File: src/rtl/ov7670_sccb_config.sv
// OV7670 register-initialisation sequencer: walks a {reg, value} ROM and issues SCCB writes.
// Optional NACK retry/skip behaviour is enabled with `define SCCB_CFG_NACK_RETRY_EN.
module ov7670_sccb_config #(
  parameter int unsigned IP_CLK_FREQ = 50000000,
  parameter int unsigned I2C_FREQ    = 100000,
  parameter logic [7:0]  DEV_WR_ID   = 8'h42,
  parameter int unsigned POWERUP_MS  = 10,
  parameter int unsigned ROM_AW      = 8,
  parameter int unsigned MAX_RETRY   = 3
) (
  input  logic              i_clk,
  input  logic              i_rstn,
  input  logic              i_cfg_start,
  output logic [ROM_AW-1:0] o_rom_addr,
  input  logic [15:0]       i_rom_data,
  output logic              o_i2c_start,
  output logic              o_i2c_stop,
  output logic [7:0]        o_i2c_wr_byte,
  input  logic              i_i2c_tx_done,
  input  logic              i_i2c_ack,
  output logic              o_cfg_busy,
  output logic              o_cfg_done,
  output logic              o_nack_err,
  output logic [ROM_AW-1:0] o_entry_cnt
);

  localparam int unsigned CYC_PER_MS = IP_CLK_FREQ / 1000;
  localparam int unsigned PWR_CYC    = POWERUP_MS * CYC_PER_MS;
  localparam int unsigned DLY_CYC    = 10 * CYC_PER_MS;
  localparam int unsigned GAP_CYC    = 2 * IP_CLK_FREQ / I2C_FREQ;
  localparam int unsigned TW         = 32;
  localparam logic [TW-1:0] PWR_LOAD = TW'(PWR_CYC - 1);
  localparam logic [TW-1:0] DLY_LOAD = TW'(DLY_CYC - 1);
  localparam logic [TW-1:0] GAP_LOAD = TW'(GAP_CYC - 1);

  // Timers are loaded with N-1, so every count must be at least one cycle.
  if (ROM_AW < 1 || IP_CLK_FREQ < 1000 || POWERUP_MS == 0 || GAP_CYC == 0 || MAX_RETRY > 255)
  begin : g_bad_param
    $error("ov7670_sccb_config: illegal parameter combination");
  end

  typedef enum logic [3:0] {
    IDLE, PWR_WAIT, FETCH, DECODE, START, XFER, GAP, DELAY, DONE
  } state_t;

  state_t              state, state_d;
  logic [TW-1:0]       timer, timer_d;
  logic [ROM_AW-1:0]   rom_addr, rom_addr_d, entry_cnt, entry_cnt_d;
  logic [7:0]          reg_addr, reg_addr_d, reg_val, reg_val_d, wr_byte, wr_byte_d;
  logic [1:0]          byte_idx, byte_idx_d;
  logic                start, start_d, stop, stop_d, busy, busy_d, done, done_d;
  logic                nack, nack_d, last, last_d, adv;
`ifdef SCCB_CFG_NACK_RETRY_EN
  localparam int unsigned RW = $clog2(MAX_RETRY + 2);
  logic [RW-1:0]       retry, retry_d;
  logic                txn_nack, txn_nack_d;
`endif

  // State and datapath registers.
  always_ff @(posedge i_clk or negedge i_rstn) begin
    if (!i_rstn) begin
      state     <= PWR_WAIT;
      timer     <= PWR_LOAD;
      rom_addr  <= '0;
      entry_cnt <= '0;
      reg_addr  <= '0;
      reg_val   <= '0;
      wr_byte   <= DEV_WR_ID;
      byte_idx  <= '0;
      start     <= 1'b0;
      stop      <= 1'b0;
      busy      <= 1'b1;
      done      <= 1'b0;
      nack      <= 1'b0;
      last      <= 1'b0;
`ifdef SCCB_CFG_NACK_RETRY_EN
      retry     <= '0;
      txn_nack  <= 1'b0;
`endif
    end else begin
      state     <= state_d;
      timer     <= timer_d;
      rom_addr  <= rom_addr_d;
      entry_cnt <= entry_cnt_d;
      reg_addr  <= reg_addr_d;
      reg_val   <= reg_val_d;
      wr_byte   <= wr_byte_d;
      byte_idx  <= byte_idx_d;
      start     <= start_d;
      stop      <= stop_d;
      busy      <= busy_d;
      done      <= done_d;
      nack      <= nack_d;
      last      <= last_d;
`ifdef SCCB_CFG_NACK_RETRY_EN
      retry     <= retry_d;
      txn_nack  <= txn_nack_d;
`endif
    end
  end

  // Next-state and next-output logic.
  always_comb begin
    state_d     = state;
    timer_d     = timer;
    rom_addr_d  = rom_addr;
    entry_cnt_d = entry_cnt;
    reg_addr_d  = reg_addr;
    reg_val_d   = reg_val;
    wr_byte_d   = wr_byte;
    byte_idx_d  = byte_idx;
    stop_d      = stop;
    nack_d      = nack;
    last_d      = last;
    adv         = 1'b1;
`ifdef SCCB_CFG_NACK_RETRY_EN
    retry_d     = retry;
    txn_nack_d  = txn_nack;
`endif

    case (state)
      IDLE, DONE: begin
        if (i_cfg_start) begin
          state_d     = PWR_WAIT;
          timer_d     = PWR_LOAD;
          rom_addr_d  = '0;
          entry_cnt_d = '0;
          nack_d      = 1'b0;
          last_d      = 1'b0;
          wr_byte_d   = DEV_WR_ID;
`ifdef SCCB_CFG_NACK_RETRY_EN
          retry_d     = '0;
`endif
        end
      end
      PWR_WAIT: begin
        if (timer == '0) state_d = FETCH;
        else             timer_d = timer - TW'(1);
      end
      FETCH: state_d = DECODE;
      DECODE: begin
        if (i_rom_data == 16'hFFFF) begin
          state_d = DONE;
        end else if (i_rom_data == 16'hFFF0) begin
          state_d = DELAY;
          timer_d = DLY_LOAD;
        end else begin
          state_d    = START;
          reg_addr_d = i_rom_data[15:8];
          reg_val_d  = i_rom_data[7:0];
          byte_idx_d = 2'd0;
          wr_byte_d  = DEV_WR_ID;
`ifdef SCCB_CFG_NACK_RETRY_EN
          txn_nack_d = 1'b0;
`endif
        end
      end
      START: state_d = XFER;
      XFER: begin
        if (i_i2c_tx_done) begin
          if (i_i2c_ack) nack_d = 1'b1;
`ifdef SCCB_CFG_NACK_RETRY_EN
          if (i_i2c_ack) txn_nack_d = 1'b1;
`endif
          if (byte_idx == 2'd2) begin
            state_d = GAP;
            timer_d = GAP_LOAD;
            stop_d  = 1'b0;
`ifdef SCCB_CFG_NACK_RETRY_EN
            // A NACKed entry is resent MAX_RETRY times, then skipped uncounted.
            if (txn_nack_d && (retry < RW'(MAX_RETRY))) begin
              retry_d = retry + RW'(1);
              adv     = 1'b0;
            end else begin
              retry_d = '0;
              if (!txn_nack_d) entry_cnt_d = entry_cnt + ROM_AW'(1);
            end
`else
            entry_cnt_d = entry_cnt + ROM_AW'(1);
`endif
            if (adv) begin
              if (rom_addr == '1) last_d     = 1'b1;
              else                rom_addr_d = rom_addr + ROM_AW'(1);
            end
          end else begin
            byte_idx_d = byte_idx + 2'd1;
            wr_byte_d  = (byte_idx_d == 2'd1) ? reg_addr : reg_val;
`ifdef SCCB_CFG_NACK_RETRY_EN
            stop_d     = (byte_idx_d == 2'd2) || txn_nack_d;
`else
            stop_d     = (byte_idx_d == 2'd2);
`endif
          end
        end
      end
      GAP: begin
        if (timer == '0) state_d = last ? DONE : FETCH;
        else             timer_d = timer - TW'(1);
      end
      DELAY: begin
        if (timer == '0) begin
          if (rom_addr == '1) begin
            state_d = DONE;
          end else begin
            state_d    = FETCH;
            rom_addr_d = rom_addr + ROM_AW'(1);
          end
        end else begin
          timer_d = timer - TW'(1);
        end
      end
      default: state_d = PWR_WAIT;
    endcase

    start_d = (state_d == START);
    busy_d  = !((state_d == IDLE) || (state_d == DONE));
    done_d  = (state_d == DONE);
  end

  assign o_rom_addr    = rom_addr;
  assign o_i2c_start   = start;
  assign o_i2c_stop    = stop;
  assign o_i2c_wr_byte = wr_byte;
  assign o_cfg_busy    = busy;
  assign o_cfg_done    = done;
  assign o_nack_err    = nack;
  assign o_entry_cnt   = entry_cnt;

endmodule

File: config.mk
export PLATFORM = ihp-sg13g2
export DESIGN_NAME = ov7670_sccb_config
export DESIGN_NICKNAME = d
export VERILOG_FILES = /design/src/rtl/ov7670_sccb_config.sv
export SDC_FILE = /design/constraint.sdc
export NUM_CORES = 1
export LEC_CHECK = 0
export BUFFER_PORTS_ARGS = -buffer_cell sg13g2_buf_2
export CAP_MARGIN = 20
export CORE_MARGIN = 25
export CORE_UTILIZATION = 64
export DETAILED_ROUTE_END_ITERATION = 7
export GPL_TIMING_DRIVEN = 0
export HOLD_SLACK_MARGIN = 0.05
export PLACE_DENSITY = 0.88
export SLEW_MARGIN = 20
export SYNTH_ARGS = -nofsm -noshare
export SYNTH_HDL_FRONTEND = slang
export SYNTH_SLANG_ARGS = --single-unit
File: constraint.sdc
create_clock -name i_clk -period 2.6 [get_ports i_clk]
set_clock_uncertainty 0.15 [all_clocks]
set_input_delay 0 -clock i_clk [delete_from_list [all_inputs] [get_ports i_clk]]
set_output_delay 0 -clock i_clk [all_outputs]
set_load 0.05 [all_outputs]
==> flow_summary_export.csv, run 1 <==
group,metric,value,unit
clock_network,root_buffer,"buf_4",
setup_path,r2r-end,"timer[1]$_DFFE_PN1P_",
sta,setup_viol,0,
sta,fin_ws,0.4095,ns
setup_path,crit_path_max_incr_delay,0.21,ns
detailed_routing,via_per_inst,6.901,
setup_path,reg2reg_depth,13,
yosys,synthesis.area,8693,um^2
setup_path,endpoint_kind,"register",
yosys,yosysTopAreaCell,"dfrbpq_1",
final_layout,stdcell_count,677,
min_path,hold_path_depth,3,
clock_network,cts_buffer_depth,2,
sta,slew_viol_final,0,
clock_network,cts.reportedPaths.clkPinSlew,0.04,ns
detailed_routing,drc_errors,0,
detailed_routing,wirelength,20.02,mm
floorplan,fp.dieW,166.5,um
floorplan,ioPinCount,50,
setup_path,cpMostUsedCell,"buf_1",
setup_path,cp.depth,13,
pwr,ir_drop,6.019,mV
setup_path,crit_family,"buffers and inverters",
detailed_routing,post_drt_wl_per_cell,29.57,um
yosys,syn_inst,543,
placed_design,place_ws,0.4774,ns
sta,period_share,84.25,%
floorplan,core_area,13120,um^2
setup_path,reg2reg_slack,0.41,ns
sta,maxSlewHeadroom,85.52,%
floorplan,tap_cells,0,
yosys,avgSynthCellArea,16.01,um^2
yosys,synth.most_common_cell,"dfrbpq_1",
yosys,synth_cell_types,35,
sta,grt_setup_unrepaired,"false",
detailed_routing,drt_iter0_drc,459,
global_routing,grt_max_degree,17,
detailed_routing,drt-pass1-iter-count,4,
min_path,hold_class,"input pin to register",
yosys,synth_nets,564,
yosys,ys.warnings.count,1,
min_path,min_to,"reg_addr[2]$_DFFE_PN0P_",
global_routing,track_usage,9.817,%
final_layout,fill_cells,499,
setup_path,cpMaxStageDelayCell,"buf_1",
placed_design,dp_hpwl,13.30,mm
placed_design,dp.cells,627,
sta,drv_fanout,1,
pwr,p_leak,265.0,nW
floorplan,rows,30,
yosys,synth_seq_cells,83,
final_layout,stdcell_area,10180,um^2
global_routing,grt_pass1_wl,31.64,mm
setup_path,r2r_start,"state[1]$_DFF_PN0_",
yosys,synthTopCellsByCount,"83 x dfrbpq_1, 46 x nand2_1, 44 x o21ai_1",
setup_path,arrival,2.24,ns
floorplan,die-height,166.5,um
placed_design,gp_congestion,0.5164,
outcome,status,"complete, but fails checks",
detailed_routing,drt.antenna.violating_nets,0,
pwr,total_power,2.612,mW
sta,hold_violations,0,
job,max_cap_viol_count,0,
floorplan,die_area,27740,um^2
clock_network,clock-sinks,83,
setup_path,cp_cell_sequence,"buf_4 -> buf_1 -> or2_1 -> nor3_2 -> or2_1 -> buf_2 -> a21o_1 -> buf_2 -> buf_1 -> nor2_2 -> buf_4 -> buf_1 -> o21ai_1",
floorplan,initial_core_util,66.27,%
final_layout,nets,687,
setup_path,cp.required,2.65,ns
clock_network,clk_latency,0.33,ns
outcome,violations,"max-fanout violations",
yosys,synth_top_area_share,46.78,%
clock_network,htreeDepth,4,
clock_network,cts_buffers,17,
placed_design,place_area,9391,um^2
clock_network,cts_tree,"done",
sta,fmax,456.5,MHz
yosys,netlist_top_cells_area,"dfrbpq_1 47%, mux2_1 6.1%, o21ai_1 4.6%, a21oi_1 3.9%, nand2_1 3.8%",
placed_design,port_buffers,49,
yosys,ys_seq_area_share,46.78,%
setup_path,cp_max_fo,8,
global_routing,antenna_found_initial,0,
setup_path,critPathBufInv,7,
global_routing,grt_pass1_vias,4573,
yosys,synth-main-ff-cell,"dfrbpq_1",
detailed_routing,vias,4672,
pwr,powerDensity,256.6,nW/um^2
global_routing,grt_remaining_overflow,0,
sta,fin_setup_tns,0,ns
final_layout,syn2layout_area_growth,17.12,%
setup_path,path_class,"register to register",
sta,tightest_slew,0.3632,ns
sta,fin_crit,2.190,ns
final_layout,drive_gt1_share,15.51,%
min_path,hp-start,"i_rom_data[10]",
final_layout,diodes,0,
setup_path,startpoint_type,"register",
area by class of cell:
cell class | count | area (um^2) | area share (%)
buffer | 38 | 437.3 | 4.295
inverter | 39 | 212.3 | 2.085
clock buffer | 17 | 391.9 | 3.850
clock inverter | 13 | 70.76 | 0.6951
multi-input combinational | 383 | 3977 | 39.07
sequential | 83 | 4066 | 39.94
timing repair buffer | 104 | 1025 | 10.07
power breakdown:
group	switching, mW	internal (mW)	total, mW
registers	0.00831	1.67	1.68
clock network	0.358	0.479	0.836
logic	0.0543	0.0453	0.0996
total	0.420	2.19	2.61
cell usage in the layout, fill, tap and decap left out, types with 2 or more instances in the layout:
cell           synthesis  routed
and4_1                 8       8
nor3_2                 2       2
mux2_1                29      29
buf_1                 12      47
buf_8                  2      18
nand2_1               46      46
a221oi_1               5       5
or2_1                  8       8
and3_1                 6       6
inv_1                 39      52
nor3_1                10      10
dlygate4sd3_1          0      20
nand3b_1               5       5
dfrbpq_1              83      83
nand2b_1              15      15
buf_2                 14      63
a22oi_1               20      20
o21ai_1               44      44
nor4_2                 3       3
nand4_1               14      14
nand3_1               25      25
xor2_1                 6       6
buf_4                  9      10
nor2_2                 2       2
a21oi_2                4       4
nor4_1                 7       7
nor2b_1               11      11
and2_1                13      13
or4_1                  7       7
a21oi_1               37      37
a21o_1                14      14
nor2_1                39      39
worst max path at each step:
stage	end	from
6_report	timer[1]$_DFFE_PN1P_	state[1]$_DFF_PN0_
2_1_floorplan	timer[17]$_DFFE_PN1P_	o_cfg_done$_DFF_PN0_
4_1_cts	timer[24]$_DFFE_PN0P_	state[1]$_DFF_PN0_
3_3_place_gp	o_rom_addr[1]$_DFFE_PN0P_	timer[16]$_DFFE_PN1P_
5_1_grt	timer[1]$_DFFE_PN1P_	state[1]$_DFF_PN0_
3_5_place_dp	timer[24]$_DFFE_PN0P_	state[1]$_DFF_PN0_
worst reg2reg max path, stage delays in order, from the launching register on:
cell,delay [ns]
dfrbpq_1,0.20
buf_4,0.09
buf_1,0.13
or2_1,0.16
nor3_2,0.20
or2_1,0.14
buf_2,0.11
a21o_1,0.09
buf_2,0.08
buf_1,0.21
nor2_2,0.09
buf_4,0.09
buf_1,0.18
o21ai_1,0.13
metal layers:
layer   vias to the layer above  global-route usage, %  routed length [um]
Metal1                     2222                      -                   -
Metal5                        -                      0                  17
Metal4                        2                  1.273                1886
Metal2                     2175                  26.46               10290
Metal3                      273                  13.21                7830
through the flow:
| stage | utilization, % | hold slack [ns] |
|---|---|---|
| after floorplan | - | -0.05299 |
| after global placement | 69.65 | 0.04890 |
| after detailed placement | 71.59 | 0.04941 |
| after CTS | 77.61 | 0.06329 |
| after global routing | 77.61 | 0.07099 |
| final | 77.61 | 0.09380 |
cell families (layout without fill, tap and decap cells):
group | after synthesis | after routing | share of synthesized area (%)
buffers and inverters | 77 | 211 | 7.473
AOI/OAI and AO/OA | 124 | 124 | 14.50
and+or+nand+nor | 224 | 224 | 24.19
muxes | 29 | 29 | 6.054
xor gates and xnor gates | 6 | 6 | 1.002
DFF | 83 | 83 | 46.78
flip-flops by register name, summed over array words and instances, names as in the netlist:
name           flops
o_cfg_busy         1
o_i2c_stop         1
reg_addr           8
o_cfg_done         1
o_i2c_wr_byte      8
reg_val            8
last               1
o_entry_cnt        8
o_i2c_start        1
byte_idx           2
state              3
o_rom_addr         8
o_nack_err         1
timer             32
timing repair:
item | CTS | global route
endpoints found under the hold margin | 36 | 0
gates resized for setup | 0 | 0
hold buffers | 20 | 0
setup buffers | 0 | 0
Power figures use the tool's default switching activity.
==> inputs of run 2 (changes only) <==
--- a/config.mk
+++ b/config.mk
@@ -8,11 +8,11 @@
 export BUFFER_PORTS_ARGS = -buffer_cell sg13g2_buf_2
 export CAP_MARGIN = 20
 export CORE_MARGIN = 25
-export CORE_UTILIZATION = 64
+export CORE_UTILIZATION = 54
 export DETAILED_ROUTE_END_ITERATION = 7
 export GPL_TIMING_DRIVEN = 0
 export HOLD_SLACK_MARGIN = 0.05
-export PLACE_DENSITY = 0.88
+export PLACE_DENSITY = 0.79
 export SLEW_MARGIN = 20
 export SYNTH_ARGS = -nofsm -noshare
 export SYNTH_HDL_FRONTEND = slang
==> constraint.sdc (replaced) <==
create_clock -name i_clk -period 1.79 [get_ports i_clk]
set_clock_uncertainty 0.15 [all_clocks]
set_input_delay 0 -clock i_clk [delete_from_list [all_inputs] [get_ports i_clk]]
set_output_delay 0 -clock i_clk [all_outputs]
set_load 0.05 [all_outputs]
==> flow_summary_export.csv, run 2 (synthesis results as in run 1) <==
group,metric,value,unit
outcome,status,"complete, but fails checks",
outcome,violations,"max-fanout violations",
floorplan,tap_cells,0,
pwr,powerDensity,358.4,nW/um^2
setup_path,r2r-end,"timer[9]$_DFFE_PN0P_",
final_layout,nets,712,
sta,fin_crit,1.716,ns
final_layout,syn2layout_area_growth,21.79,%
min_path,hold_path_depth,3,
placed_design,place_area,9391,um^2
clock_network,cts_tree,"done",
detailed_routing,routed-wl-metal3,7.615,mm
detailed_routing,post_drt_wl_per_cell,27.46,um
sta,fin_ws,0.07383,ns
detailed_routing,drt-pass1-iter-count,5,
placed_design,dp.cells,627,
clock_network,clock-sinks,83,
detailed_routing,wl_metal2,10.35,mm
final_layout,stdcell_count,702,
detailed_routing,drt.antenna.violating_nets,0,
clock_network,cts.reportedPaths.clkPinSlew,0.04,ns
floorplan,rows,33,
placed_design,port_buffers,49,
clock_network,cts_buffer_depth,2,
setup_path,crit_path_max_incr_delay,0.26,ns
floorplan,ioPinCount,50,
setup_path,endpoint_kind,"register",
global_routing,grt_pass1_wl,29.59,mm
global_routing,grt_pass1_vias,4527,
floorplan,core_area,15750,um^2
min_path,hold_class,"input pin to register",
detailed_routing,drc_errors,0,
pwr,p_leak,400.7,nW
placed_design,dp_hpwl,13.29,mm
setup_path,arrival,1.77,ns
global_routing,track_usage,8.196,%
setup_path,r2r_start,"timer[8]$_DFFE_PN1P_",
sta,setup_viol,0,
final_layout,diodes,0,
placed_design,place_ws,-0.2939,ns
setup_path,cp_cell_sequence,"nor2b_1 -> and4_1 -> and4_1 -> buf_8 -> a21o_1 -> buf_8 -> buf_1 -> o21ai_1 -> o21ai_1",
placed_design,gp_congestion,0.5239,
setup_path,startpoint_type,"register",
sta,slew_viol_final,0,
global_routing,grt_remaining_overflow,0,
setup_path,reg2reg_depth,9,
setup_path,crit_family,"simple AND/OR/NAND/NOR gates",
floorplan,die-height,176.9,um
min_path,min_to,"reg_val[7]$_DFFE_PN0P_",
sta,period_share,95.88,%
setup_path,cp.required,1.84,ns
global_routing,grt_max_degree,17,
final_layout,largest_reg_flops,32,
setup_path,path_class,"register to register",
min_path,hp-start,"i_rom_data[7]",
detailed_routing,vias,4625,
detailed_routing,drt_iter0_drc,294,
detailed_routing,wl_metal4,1.312,mm
clock_network,clk_latency,0.34,ns
sta,drv_fanout,1,
detailed_routing,wirelength,19.28,mm
setup_path,cpMaxStageDelayCell,"and4_1",
final_layout,layout_common_cells,"80 x dfrbpq_1, 70 x buf_2, 52 x inv_1",
clock_network,cts_buffers,17,
sta,hold_violations,0,
setup_path,reg2reg_slack,0.07,ns
detailed_routing,via_per_inst,6.588,
final_layout,final_common_cell,"dfrbpq_1",
job,max_cap_viol_count,0,
floorplan,initial_core_util,55.20,%
floorplan,die_area,31280,um^2
final_layout,fill_cells,731,
setup_path,critPathBufInv,3,
clock_network,root_buffer,"buf_4",
floorplan,fp.dieW,176.9,um
final_layout,regMostFlops,"timer",
sta,tightest_slew,0.4023,ns
sta,maxSlewHeadroom,83.95,%
final_layout,stdcell_area,10590,um^2
sta,fmax,582.7,MHz
final_layout,drive_gt1_share,19.52,%
pwr,ir_drop,6.330,mV
global_routing,antenna_found_initial,0,
setup_path,cp_max_fo,5,
clock_network,htreeDepth,4,
## run 2: repair_timing
action                                  CTS  global route
endpoints found under the setup margin   57            56
resized for setup                        24            27
setup buffers                             9            18
endpoints found under the hold margin    46             0
pin swaps                                 3            13
hold buffers                             20             0
## run 2: power breakdown
part / total [mW] / switching, mW / internal (mW)
Sequential: 2.43 / 0.0116 / 2.42
Combinational: 0.143 / 0.0768 / 0.0660
Clock: 1.22 / 0.520 / 0.696
## run 2: how the worst max path moves through the flow
stage / startpoint / end / slack, ns / depth (start not counted)
finish: timer[8]$_DFFE_PN1P_ / timer[9]$_DFFE_PN0P_ / 0.07 / 9
floorplan: o_cfg_done$_DFF_PN0_ / timer[17]$_DFFE_PN1P_ / 0.26 / 10
global placement: timer[8]$_DFFE_PN1P_ / o_rom_addr[1]$_DFFE_PN0P_ / 0.08 / 8
global route: timer[16]$_DFFE_PN1P_ / o_rom_addr[1]$_DFFE_PN0P_ / -0.02 / 9
CTS: byte_idx[0]$_DFFE_PN0P_ / timer[27]$_DFFE_PN0P_ / 0.007 / 11
detailed placement: state[1]$_DFF_PN0_ / timer[29]$_DFFE_PN0P_ / -0.29 / 13
## run 2: cell type report
cell class                 instances  area, um^2  area share (%)
inverter                          39       212.3           2.005
timing repair buffer             131        1384           13.08
buffer                            36       444.5           4.199
clock inverter                    13       70.76          0.6684
multi-input combinational        383        4012           37.89
clock buffer                      17       391.9           3.702
sequential                        83        4072           38.46
## run 2: stage by stage
step                hold slack, ns  total power [mW]  util [%]  TNS [ns]
floorplan                 -0.05299             2.503         -         0
global placement           0.04806             2.562     58.03         0
detailed placement         0.05174             2.570     59.64    -8.617
CTS                        0.05451             3.797     65.60         0
global route               0.05277             3.899     67.23   -0.1041
finish                     0.07706             3.794     67.23         0
## run 2: per-layer routing
metal	GRT usage, %	part of all wire, %
Metal5	0	0
Metal4	0.5738	6.8
Metal3	11.42	39
Metal2	22.06	54
## run 2: worst min-delay path: stages
cell	delay [ns]
dlygate4sd3_1	0.35
buf_2	0.08
mux2_1	0.08
